### config.mk
export PLATFORM = ihp-sg13g2
export DESIGN_NAME = sbox_word_sched
export DESIGN_NICKNAME = d
export VERILOG_FILES = /design/src/rtl/sbox_word_sched.sv
export SDC_FILE = /design/constraint.sdc
export NUM_CORES = 1
export LEC_CHECK = 0
export BUFFER_PORTS_ARGS = -buffer_cell sg13g2_buf_1
export CAP_MARGIN = 20
export CORE_MARGIN = 22
export CORE_UTILIZATION = 30
export CTS_CLUSTER_SIZE = 8
export DETAILED_ROUTE_END_ITERATION = 7
export PLACE_DENSITY = 0.51
export SETUP_SLACK_MARGIN = 0.5
export SYNTH_ARGS = -nofsm -noshare
export SYNTH_HDL_FRONTEND = slang
export SYNTH_SLANG_ARGS = --single-unit
### constraint.sdc
create_clock -name clk -period 1.56 [get_ports clk]
set_clock_uncertainty 0.15 [all_clocks]
set_input_delay 0.156 -clock clk [delete_from_list [all_inputs] [get_ports clk]]
set_output_delay 0.156 -clock clk [all_outputs]
set_load 0.02 [all_outputs]
### src/rtl/sbox_word_sched.sv
// Shares one byte-wide AES sbox between key expansion (id 0) and round substitution (id 1),
// one byte per cycle. Define SBOX_SCHED_PIPE_EN to register sbox_o before capture.
module sbox_word_sched (
    input  logic        clk,
    input  logic        rst,
    input  logic [1:0]  req_valid,
    output logic [1:0]  req_ready,
    input  logic [31:0] req_word0,
    input  logic [31:0] req_word1,
    output logic [7:0]  sbox_lhs,
    input  logic [7:0]  sbox_o,
    output logic        rsp_valid,
    input  logic        rsp_ready,
    output logic        rsp_id,
    output logic [31:0] rsp_word
);

`ifdef SBOX_SCHED_PIPE_EN
    localparam logic [2:0] IDX_LAST = 3'd4;
`else
    localparam logic [2:0] IDX_LAST = 3'd3;
`endif

    typedef enum logic [1:0] {IDLE, SUB, RESP} state_t;

    state_t      state_q;
    logic [2:0]  idx_q;
    logic        prio_q;
    logic        id_q;
    logic [31:0] word_q;
    logic [31:0] res_q;

    logic        gnt_id;
    logic        accept;
    logic        cap_en;
    logic [2:0]  cap_idx;
    logic [7:0]  cap_byte;

    // Byte 0 is the most significant byte; out-of-range indices read as zero.
    function automatic logic [7:0] byte_of(input logic [31:0] w, input logic [2:0] i);
        logic [7:0] b;
        b = 8'h00;
        for (int k = 0; k < 4; k++) begin
            if (i == 3'(k)) b = w[8*(3-k) +: 8];
        end
        return b;
    endfunction

    always_comb begin
        gnt_id    = (req_valid == 2'b11) ? prio_q : req_valid[1];
        accept    = (state_q == IDLE) && (req_valid != 2'b00);
        req_ready = 2'b00;
        if (accept) req_ready = gnt_id ? 2'b10 : 2'b01;
    end

    always_comb begin
        sbox_lhs = 8'h00;
        if (state_q == SUB) sbox_lhs = byte_of(word_q, idx_q);
    end

`ifdef SBOX_SCHED_PIPE_EN
    logic [7:0] sbox_p1;

    always_ff @(posedge clk) begin
        sbox_p1 <= sbox_o;
    end

    // Capture lags presentation by one cycle, so the first SUB cycle writes nothing.
    always_comb begin
        cap_en   = (state_q == SUB) && (idx_q != 3'd0);
        cap_idx  = idx_q - 3'd1;
        cap_byte = sbox_p1;
    end
`else
    always_comb begin
        cap_en   = (state_q == SUB);
        cap_idx  = idx_q;
        cap_byte = sbox_o;
    end
`endif

    always_ff @(posedge clk) begin
        if (accept) word_q <= gnt_id ? req_word1 : req_word0;
        if (cap_en) begin
            for (int k = 0; k < 4; k++) begin
                if (cap_idx == 3'(k)) res_q[8*(3-k) +: 8] <= cap_byte;
            end
        end
    end

    always_ff @(posedge clk) begin
        if (rst) begin
            state_q <= IDLE;
            idx_q   <= 3'd0;
            prio_q  <= 1'b0;
            id_q    <= 1'b0;
        end else begin
            case (state_q)
                IDLE: begin
                    if (accept) begin
                        id_q    <= gnt_id;
                        prio_q  <= ~gnt_id;
                        idx_q   <= 3'd0;
                        state_q <= SUB;
                    end
                end
                SUB: begin
                    if (idx_q == IDX_LAST) state_q <= RESP;
                    else                   idx_q   <= idx_q + 3'd1;
                end
                RESP: begin
                    if (rsp_ready) state_q <= IDLE;
                end
                default: state_q <= IDLE;
            endcase
        end
    end

    // Response fields are forced to zero outside RESP so reset clears them without resetting data.
    always_comb begin
        rsp_valid = (state_q == RESP);
        rsp_id    = rsp_valid & id_q;
        rsp_word  = rsp_valid ? res_q : 32'h0;
    end

endmodule

==> impl_results.md, run 1 <==
- Status: complete, but fails checks
- Violated checks: max-fanout violations
- Well Taps: 0
- Core box area: 23000 um2
- Die Height: 196 um
- # nets final: 846
- RSZ-0062 raised after global routing: true
- DRC Markers: 0
- Routed len/inst: 26.1 um
- Area share of the largest cell type after synthesis: 0.499
- Tot Pwr: 6.29 mW
- Setup TNS: 0 ns
- Commonest non-fill, non-tap cell in the layout: buf_1
- FILL cells: 1184
- CP peak stage delay: 0.21 ns
- Largest area contributor in the netlist: dfrbpq_1
- Max-cap violations: 0
- Antenna violations before repair: 0
- Post-synthesis instance area: 6970 um2
- Total global routing overflow: 0
- Yosys cell types: 26
- Max-fanout violation count: 1
- Hold_ws: 0.0448 ns
- Die ar.: 38600 um2
- Metal4 routed WL: 1030 um
- Hold Vio Cnt, Final: 0
- Routability Congestion: 0.577
- WL Metal2: 10500 um
- Share of layout cells above drive strength 1: 0.232
- VDD IR max: 0.0192 V
- CTS H-tree depth: 4
- Max clock buf depth: 2
- Syn Area/Cell: 17.2 um2
- Crit path DAT: 1.06 ns
- Boundary Pins: 121
- Clock transition at the registers of the reported paths: 0.03 ns
- Leakage: 785 nW
- Worst R2R Start: state_q[1]
- Total track usage: 0.0702
- Worst-skew pair later-pin latency: 0.30 ns
- Setup Viol. Count Final: 0
- Min-Delay Startpoint: req_word1[3]
- Most frequent CP cell: buf_8
- Drt total wl: 20300 um
- Register Area: 3490 um2
- P&R area growth vs syn: 84.7%
- Num CTS Buffers: 17
- FMAX: 731 MHz
- DR iter-0 viols: 207
- Die Span X: 196 um
- Top post-synthesis cells by area: dfrbpq_1 (50%), mux2_1 (8.3%), nand4_1 (8.1%), and2_1 (5.2%), o21ai_1 (4.7%)
- Worst-path cell chain: buf_8 > buf_4 > nor2b_2 > a22oi_1 > a21oi_2 > buf_8
- Slew HR: 0.864
- DP HPWL: 14300 um
- Rows: 40
- Antenna Cells: 0
- Vias in the first global route: 4415
- Largest net degree at the start of global routing: 17
- Vias per inst: 5.46
- DR pass1 iterations: 4
- Startpoint Class: flip-flop
- Period utilization: 0.877
- # clock sinks: 71
- Critical Path Start: cap_idx[2]
- Most frequent cells in the layout: buf_1 (126), buf_8 (82), tiehi (71)
- CP max-delay cell: dfrbpq_2
- Starting Density: 0.303
- Wire length of the first global-routing pass: 30400 um
- PwrDens: 489 nW/um2
- Crit Path Max Fanout: 7
- Metal3 WL post-DR: 8700 um
- Required @ worst endpoint: 1.25 ns
- Final Max Slew Viols: 0
- Setup CP Type: reg2out
- Count of buffers from port buffering: 120
- Least-Margin Pin Slew: 0.341 ns
- Final ANT Viol Nets: 0
- Cells after Synth: 406
- Multi-input logic area: 3210 um2
- Sequential share of the synthesized area: 0.499
- Hold Crit Class: in2reg
- Crit. End Element: primary output
- Ys Warns: 1
- TritonCTS clock tree: built
- Via count: 4240
- Final min period: 1.37 ns
- Synth Register Bits: 71
- Top_reg_cell synth: dfrbpq_1
- Root Buffer: buf_8
[final cells by class]
cell class / count / area share
flip-flops and latches: 71 / 0.271
clock inverters: 9 / 0.00380
repair buffers: 313 / 0.373
inverters: 12 / 0.00521
tie cells: 71 / 0.0400
clock buffers: 17 / 0.0582
multi-input cells: 283 / 0.249
[report_power, final]
group	internal [mW]	switching [mW]	total, mW
registers	2.93	0.125	3.05
clock network	1.55	0.649	2.20
logic	0.647	0.397	1.04
[what timing repair did]
item	CTS	global route
hold buffers	68	0
pin swaps	67	57
setup endpoints to repair	112	114
setup buffers	29	32
hold endpoints to repair	69	0
resized for setup	176	68
[routing by layer]
metal   GRT usage  up-vias  part of all wire
Metal4    0.00461        0             0.051
Metal5          0        -                 0
Metal3      0.110      130              0.43
Metal1          -     2210                 -
Metal2      0.174     1900              0.52
[final timing paths]
kind	end	slack, ns	cells past startpoint
setup reg to reg	res_q[14]	0.23	8
hold reg to reg	word_q[1]	0.15	2
hold / removal	word_q[3]	0.04	4
setup / recovery	sbox_lhs[2]	0.19	6
[cell usage after synthesis (8+ instances only)]
cell and instances:
buf_1 31, a221oi_1 8, o21ai_1 36, dfrbpq_1 71
mux2_1 32, a21oi_1 13, nand3_1 28, a22oi_1 22
nor2b_1 29, and2_1 40, inv_1 12, nand4_1 52
[through the flow]
step,setup slack (ns),cell area (um2),cells,utilization
after floorplan,0.402,7550,476,-
after global placement,0.252,8620,620,0.375
after detailed placement,0.0872,8630,621,0.375
after CTS,0.170,12000,744,0.520
after global routing,0.0942,12900,776,0.560
final,0.193,12900,776,0.560
[state kept, by name (all words and copies together) (netlist names)]
name and cells:
prio_q 1, word_q 32, res_q 32, cap_idx 3
state_q 2, id_q 1
[worst max-delay path: cells and delay by family (launching register included)]
family / cells / cell delay [ns]
compound gates: 2 / 0.20
buf+inv: 3 / 0.30
flops: 1 / 0.21
simple gates: 1 / 0.05
[logic make-up after synthesis]
family / count (synthesis) / synth area share
AO/OA/AOI/OAI: 80 / 0.116
multiplexers: 32 / 0.0833
other: 1 / 0.00104
buffers and inverters: 51 / 0.0570
flip-flops: 71 / 0.499
AND/OR/NAND/NOR: 171 / 0.244
Note: power is estimated with default switching activity, not from simulation.
==> run 2, diff against run 1 <==
clock period = 1.7 ns   (was 1.56 ns; I/O delays follow)
==> run 2 against run 1 <==
Compared with the run above:
- the run still ends with max-fanout violations unresolved
- hold slack worse by 0.0064 ns
- routed wire length down 0.59%
- register-to-register slack better by 0.16 ns
- sequential power down 8.2%
- critical path depth down 1
- via count down 2.1%
- flip-flop and latch count unchanged
- combinational power down 20%
- core utilization down 4.0 points
- design area down 7.2%
- critical path type unchanged
- largest power group unchanged
==> impl_results.md, run 2 (same netlist as run 1, synthesis figures left out) <==
- Status: complete, but fails checks
- Violated checks: max-fanout violations
- Die Height: 196 um (unchanged)
- Post-layout util: 0.520 (-0.0402)
- Crit path DAT: 1.05 ns (about the same)
- Worst-skew pair later-pin latency: 0.29 ns (about the same)
- Antenna violations before repair: 0 (unchanged)
- Share of layout cells above drive strength 1: 0.200 (-0.0322)
- Num CTS Buffers: 17 (unchanged)
- Slew HR: 0.890 (+0.0264)
- DRC Markers: 0 (unchanged)
- Antenna Cells: 0 (unchanged)
- Root Buffer: buf_8
- Final Max Slew Viols: 0 (unchanged)
- Routability Congestion: 0.582 (+0.76%)
- Drt total wl: 20100 um (-0.59%)
- # nets final: 811 (-4.1%)
- Setup CP Type: reg2out
- Starting Density: 0.303 (unchanged)
- Largest net degree at the start of global routing: 17 (unchanged)
- Most frequent cells in the layout: buf_1 (112), tiehi (71), dlygate4sd3_1 (68)
- Crit Path Max Fanout: 8 (+1)
- Setup Viol. Count Final: 0 (unchanged)
- Switching share of power: 0.190 (+0.00361)
- Hold Vio Cnt, Final: 0 (unchanged)
- DR pass1 iterations: 4 (unchanged)
- Switch Pwr: 1.08 mW (-8.0%)
- Hold Crit Class: in2reg
- Startpoint Class: flip-flop
- Metal3 WL post-DR: 8490 um (-2.4%)
- Wire length of the first global-routing pass: 30500 um (+0.17%)
- Routed len/inst: 27.2 um (+4.1%)
- P&R area growth vs syn: 71.4%
- PwrDens: 475 nW/um2 (-2.8%)
- Boundary Pins: 121 (unchanged)
- Final min period: 1.37 ns
- Max-cap violations: 0 (unchanged)
- FILL cells: 1246 (+5.2%)
- Total track usage: 0.0701 (-0.0000756)
- VDD IR max: 0.00619 V (-68%)
- Int Pwr: 4.60 mW (-10%)
- Total global routing overflow: 0 (unchanged)
- Well Taps: 0 (unchanged)
- Vias per inst: 5.60 (+2.5%)
- # clock sinks: 71 (unchanged)
- FMAX: 728 MHz
- Final ANT Viol Nets: 0 (unchanged)
- Least-Margin Pin Slew: 0.275 ns (-0.0661 ns)
- Crit. End Element: primary output
- Seq pwr share: 0.494 (+0.009)
- Vias in the first global route: 4339 (-1.7%)
- DR iter-0 viols: 193 (-6.8%)
- RSZ-0062 raised after global routing: true
- Required @ worst endpoint: 1.38 ns (+0.13 ns)
- Commonest non-fill, non-tap cell in the layout: buf_1
- CTS H-tree depth: 4 (unchanged)
- Core box area: 23000 um2 (unchanged)
- Count of buffers from port buffering: 120 (unchanged)
- Combinational Power Share: 0.147 (-0.019)
- Rows: 40 (unchanged)
- Max clock buf depth: 2 (unchanged)
- Via count: 4151 (-2.1%)
- Setup TNS: 0 ns (unchanged)
- Metal4 routed WL: 556 um (-46%)
- WL Metal2: 11100 um (+5.4%)
- Tot Pwr: 5.68 mW (-9.8%)
- TritonCTS clock tree: built
- Period utilization: 0.808
- Leakage: 816 nW (+4.0%)
- Clock share of power: 0.359 (+0.010)
- Die ar.: 38600 um2 (unchanged)
- Die Span X: 196 um (unchanged)
- DP HPWL: 14300 um (about the same)
- Clock transition at the registers of the reported paths: 0.03 ns (about the same)
- Max-fanout violation count: 1 (unchanged)
## run 2: power groups by stage
stage | Combinational (mW) | Sequential, mW | Clock, mW
2_1_floorplan | 0.403 | 2.77 | 0
3_3_place_gp | 0.551 | 2.82 | 0
3_5_place_dp | 0.560 | 2.82 | 0
4_1_cts | 0.742 | 2.81 | 2.08
5_1_grt | 0.907 | 2.83 | 2.16
6_report | 0.835 | 2.80 | 2.04
## run 2: critical path, stage by stage (launching register included)
cell and delay, ns:
dfrbpq_2 0.22, nor2b_2 0.15, buf_8 0.10, a22oi_1 0.08, a21oi_1 0.09, buf_2 0.12
## run 2: final timing paths
path / depth (start not counted) / end / slack (ns) / from
worst max-delay path: 5 / sbox_lhs[3] / 0.33 / cap_idx[0]
worst min register to register: 2 / word_q[1] / 0.16 / word_q[1]
worst min-delay path: 4 / word_q[5] / 0.04 / req_word1[5]
worst max register to register: 9 / word_q[29] / 0.39 / state_q[1]
## run 2: per-stage QoR
| stage | setup slack, ns | cell area, um2 | hold slack, ns | cells |
|---|---|---|---|---|
| floorplan | 0.524 | 7480 | 0.0727 | 476 |
| global placement | 0.336 | 8480 | 0.143 | 615 |
| CTS | 0.305 | 11400 | 0.0324 | 729 |
| finish | 0.326 | 12000 | 0.0384 | 741 |
| detailed placement | 0.193 | 8480 | 0.143 | 616 |
| global route | 0.236 | 12000 | 0.0382 | 741 |
## run 2: final cells by class
| class | instances | area, um2 | area share |
|---|---|---|---|
| sequential | 71 | 3490 | 0.292 |
| tie | 71 | 515 | 0.0431 |
| inverter | 12 | 65.3 | 0.00546 |
| clock inverter | 9 | 49.0 | 0.00410 |
| clock buffer | 17 | 749 | 0.0627 |
| multi-input combinational | 283 | 3170 | 0.265 |
| timing repair buffer | 278 | 3920 | 0.328 |
## run 2: repair_timing
item,4_1_cts,5_1_grt
setup buffers,19,12
gates resized for setup,147,51
endpoints found under the setup margin,110,110
hold buffers,68,0
pin swaps,36,72
hold endpoints to repair,69,0
## run 2: layer usage
layer / up-vias / global-route usage / part of all wire
Metal4: 0 / 0.000922 / 0.028
Metal2: 1910 / 0.180 / 0.55
Metal5: - / 0 / 0
Metal3: 92 / 0.108 / 0.42
Metal1: 2149 / - / -
==> run 3, diff against run 2 <==
ABC_AREA = 1   (was default)
clock period = 1.3 ns   (was 1.7 ns; I/O delays follow)
==> run 3 against run 2 <==
Compared with the run above:
- the run ends with max-fanout violations, negative setup slack unresolved
- clock power rose by 33%
- combinational power increased by 72%
- final cell count rose by 9.9%
- highest routed layer unchanged
==> impl_results.md, run 3 <==
- Antenna violations before repair: 0 (unchanged)
- Crit path DAT: 1.19 ns (+0.14 ns)
- Hold Vio Cnt, Final: 0 (unchanged)
- FILL cells: 1114 (-11%)
- Top post-synthesis cells by count: nand2_1 (151), dfrbpq_1 (71), o21ai_1 (47)
- CP Depth: 7 (+2)
- Boundary Pins: 121 (unchanged)
- Max-cap violations: 0 (unchanged)
- Largest area contributor in the netlist: dfrbpq_1
- P&R area growth vs syn: 92.3%
- Crit path to: sbox_lhs[0]
- Worst-path cell chain: nand3_1 > buf_1 > buf_2 > o21ai_1 > nor2_2 > nor2_2 > buf_8
- Core box area: 21100 um2 (-8.3%)
- Fin area: 12500 um2 (+4.5%)
- R2r endpoint: prio_q
- Final Max Slew Viols: 0 (unchanged)
- Via count: 3833 (-7.7%)
- DP HPWL: 13000 um (-9.1%)
- Routability Congestion: 0.549 (-5.6%)
- CP max-delay cell: dfrbpq_2
- Least-Margin Pin Slew: 0.183 ns (-0.0918 ns)
- # nets final: 878 (+8.3%)
- Top post-synthesis cells by area: dfrbpq_1 (54%), nand2_1 (17%), o21ai_1 (6.6%), nand3_1 (4.9%), nor2b_1 (4.6%)
- Die Height: 191 um (-2.7%)
- GR Util Metal4: 0.00184 (+0.000921)
- Grt Metal2 use: 0.185 (+0.00526)
- Clock transition at the registers of the reported paths: 0.03 ns (about the same)
- Root Buffer: buf_8
- Tot Pwr: 7.96 mW (+40%)
- Hold Crit Class: reg2reg
- # clock sinks: 71 (unchanged)
- Period utilization: 1.13
- Sequential share of the synthesized area: 0.535 (+0.0363)
- Area post-placement: 8340 um2 (-1.7%)
- DR pass1 iterations: 4 (unchanged)
- Worst R2R Start: state_q[1]
- PnR worst setup slack: -0.175 ns (-0.501 ns)
- Total track usage: 0.0701 (about the same)
- Total global routing overflow: 0 (unchanged)
- Global routing usage on Metal3: 0.103 (-0.00472)
- Status: complete, but fails checks
- Drt total wl: 18700 um (-6.9%)
- Register Area: 3490 um2 (unchanged)
- VDD IR max: 0.0107 V (+73%)
- Setup Viol. Count Final: 47 (+47)
- Leakage: 674 nW (-17%)
- Most frequent CP cell: nor2_2
- Crit Path Max Fanout: 5 (-3)
- Violated checks: max-fanout violations, negative setup slack
- Ys Warns: 1 (unchanged)
- Most frequent cells in the layout: buf_1 (121), nand2_1 (94), dlygate4sd3_1 (74)
- Multi-input logic area: 3000 um2 (-5.6%)
- Required @ worst endpoint: 1.02 ns (-0.36 ns)
- CP peak stage delay: 0.22 ns (about the same)
- Commonest non-fill, non-tap cell in the layout: buf_1
- FMAX: 678 MHz
- Antenna Cells: 0 (unchanged)
- Die ar.: 36600 um2 (-5.3%)
- Slew HR: 0.927 (+0.0366)
- DRC Markers: 0 (unchanged)
- WHS Path Cells: 2 (-2)
- Vias in the first global route: 4130 (-4.8%)
- R2R depth: 15 (+6)
- Die Span X: 191 um (-2.7%)
- Crit path buf inv count: 3 (+1)
- DR iter-0 viols: 195 (+1.0%)
- Largest net degree at the start of global routing: 17 (unchanged)
- Starting Density: 0.308 (+0.00498)
- Final ANT Viol Nets: 0 (unchanged)
- Critical Path Start: cap_idx[0]
- Kind of cell adding the most delay to the critical path: buffers and inverters
- Synth Register Bits: 71 (unchanged)
- Number of cells in the finished layout apart from fillers: 814 (+9.9%)
- Crit. End Element: primary output
- Cells after Synth: 435 (+7.1%)
- Most common cell in the netlist: nand2_1
- PwrDens: 637 nW/um2 (+34%)
- RSZ-0062 raised after global routing: true
- Startpoint Class: flip-flop
- CTS H-tree depth: 4 (unchanged)
- Rows: 38 (-5.0%)
- Num CTS Buffers: 17 (unchanged)
- Setup CP Type: reg2out
- DP Cell Count: 654 (+6.2%)
- Vias per inst: 4.71 (-16%)
- Well Taps: 0 (unchanged)
- TritonCTS clock tree: built
- Area share of the largest cell type after synthesis: 0.535 (+0.0363)
- Worst-skew pair later-pin latency: 0.29 ns (about the same)
- Dpl ws: 0.0590 ns (-0.134 ns)
- Yosys cell types: 19 (-27%)
- Max clock buf depth: 2 (unchanged)
- Setup TNS: -2.32 ns (-2.32 ns)
- Wire length of the first global-routing pass: 28300 um (-7.0%)
- Max-fanout violation count: 1 (unchanged)
- Share of layout cells above drive strength 1: 0.305 (+0.105)
- GRT busiest layer: Metal2
- Count of buffers from port buffering: 120 (unchanged)
- Syn Area/Cell: 14.9 um2 (-13%)
- Post-synthesis instance area: 6500 um2 (-6.8%)
- Final min period: 1.47 ns
- Top_reg_cell synth: dfrbpq_1
- R2R setup slack: -0.13 ns (-0.52 ns)
- Routed len/inst: 23.0 um (-15%)
-- run 3: changes by cell type after synthesis, moves of 11 or more --
cell     previous run  this run
nor2_1              2        20
buf_1              31         6
and2_1             40         0
nand2_1             5       151
mux2_1             32         0
inv_1              12        25
nand4_1            52         0
a22oi_1            22         0
o21ai_1            36        47
-- run 3: worst min-delay path, stage by stage (launching register included) --
cell	delay [ns]
dfrbpq_1	0.17
nand2_1	0.04
o21ai_1	0.04
-- run 3: layer usage --
layer   part of all wire  routed length, um
Metal3              0.39               7320
Metal2              0.58              10900
Metal5                 0                  0
Metal4             0.027                512
-- run 3: per-stage QoR --
step | utilization | hold slack [ns]
after floorplan | - | 0.0327
after global placement | 0.395 | 0.127
after detailed placement | 0.395 | 0.130
after CTS | 0.571 | 0.137
after global routing | 0.592 | 0.146
final | 0.592 | 0.135
-- run 3: cell families after synthesis --
kind of cell / Yosys count / share of synthesized area
flops: 71 / 0.535
simple gates: 263 / 0.325
compound gates: 55 / 0.0776
buf+inv: 45 / 0.0617
other cells: 1 / 0.00112
-- run 3: worst min path at each step --
stage | start | end | slack [ns]
floorplan | rst | cap_idx[1] | 0.03
global placement | res_q[18] | res_q[18] | 0.13
detailed placement | res_q[18] | res_q[18] | 0.13
CTS | res_q[18] | res_q[18] | 0.14
global route | res_q[2] | res_q[2] | 0.15
finish | res_q[2] | res_q[2] | 0.14
-- run 3: report_power, final --
| part | internal [mW] | total [mW] | switching (mW) |
|---|---|---|---|
| registers | 3.62 | 3.81 | 0.190 |
| logic | 0.912 | 1.44 | 0.532 |
| clock network | 1.91 | 2.71 | 0.797 |
| total | 6.44 | 7.96 | 1.52 |
-- run 3: timing repair --
item,in CTS,in global routing
setup buffers,39,15
gates resized for setup,198,36
hold endpoints to repair,71,0
endpoints found under the setup margin,115,115
hold buffers,74,0
pin swaps,39,15
-- run 3: cell type report --
class,count,share of cell area
clock buffer,23,0.0634
clock inverter,9,0.00392
inverter,27,0.0147
multi-input combinational,318,0.240
sequential,71,0.279
tie,71,0.0412
timing repair buffer,295,0.358
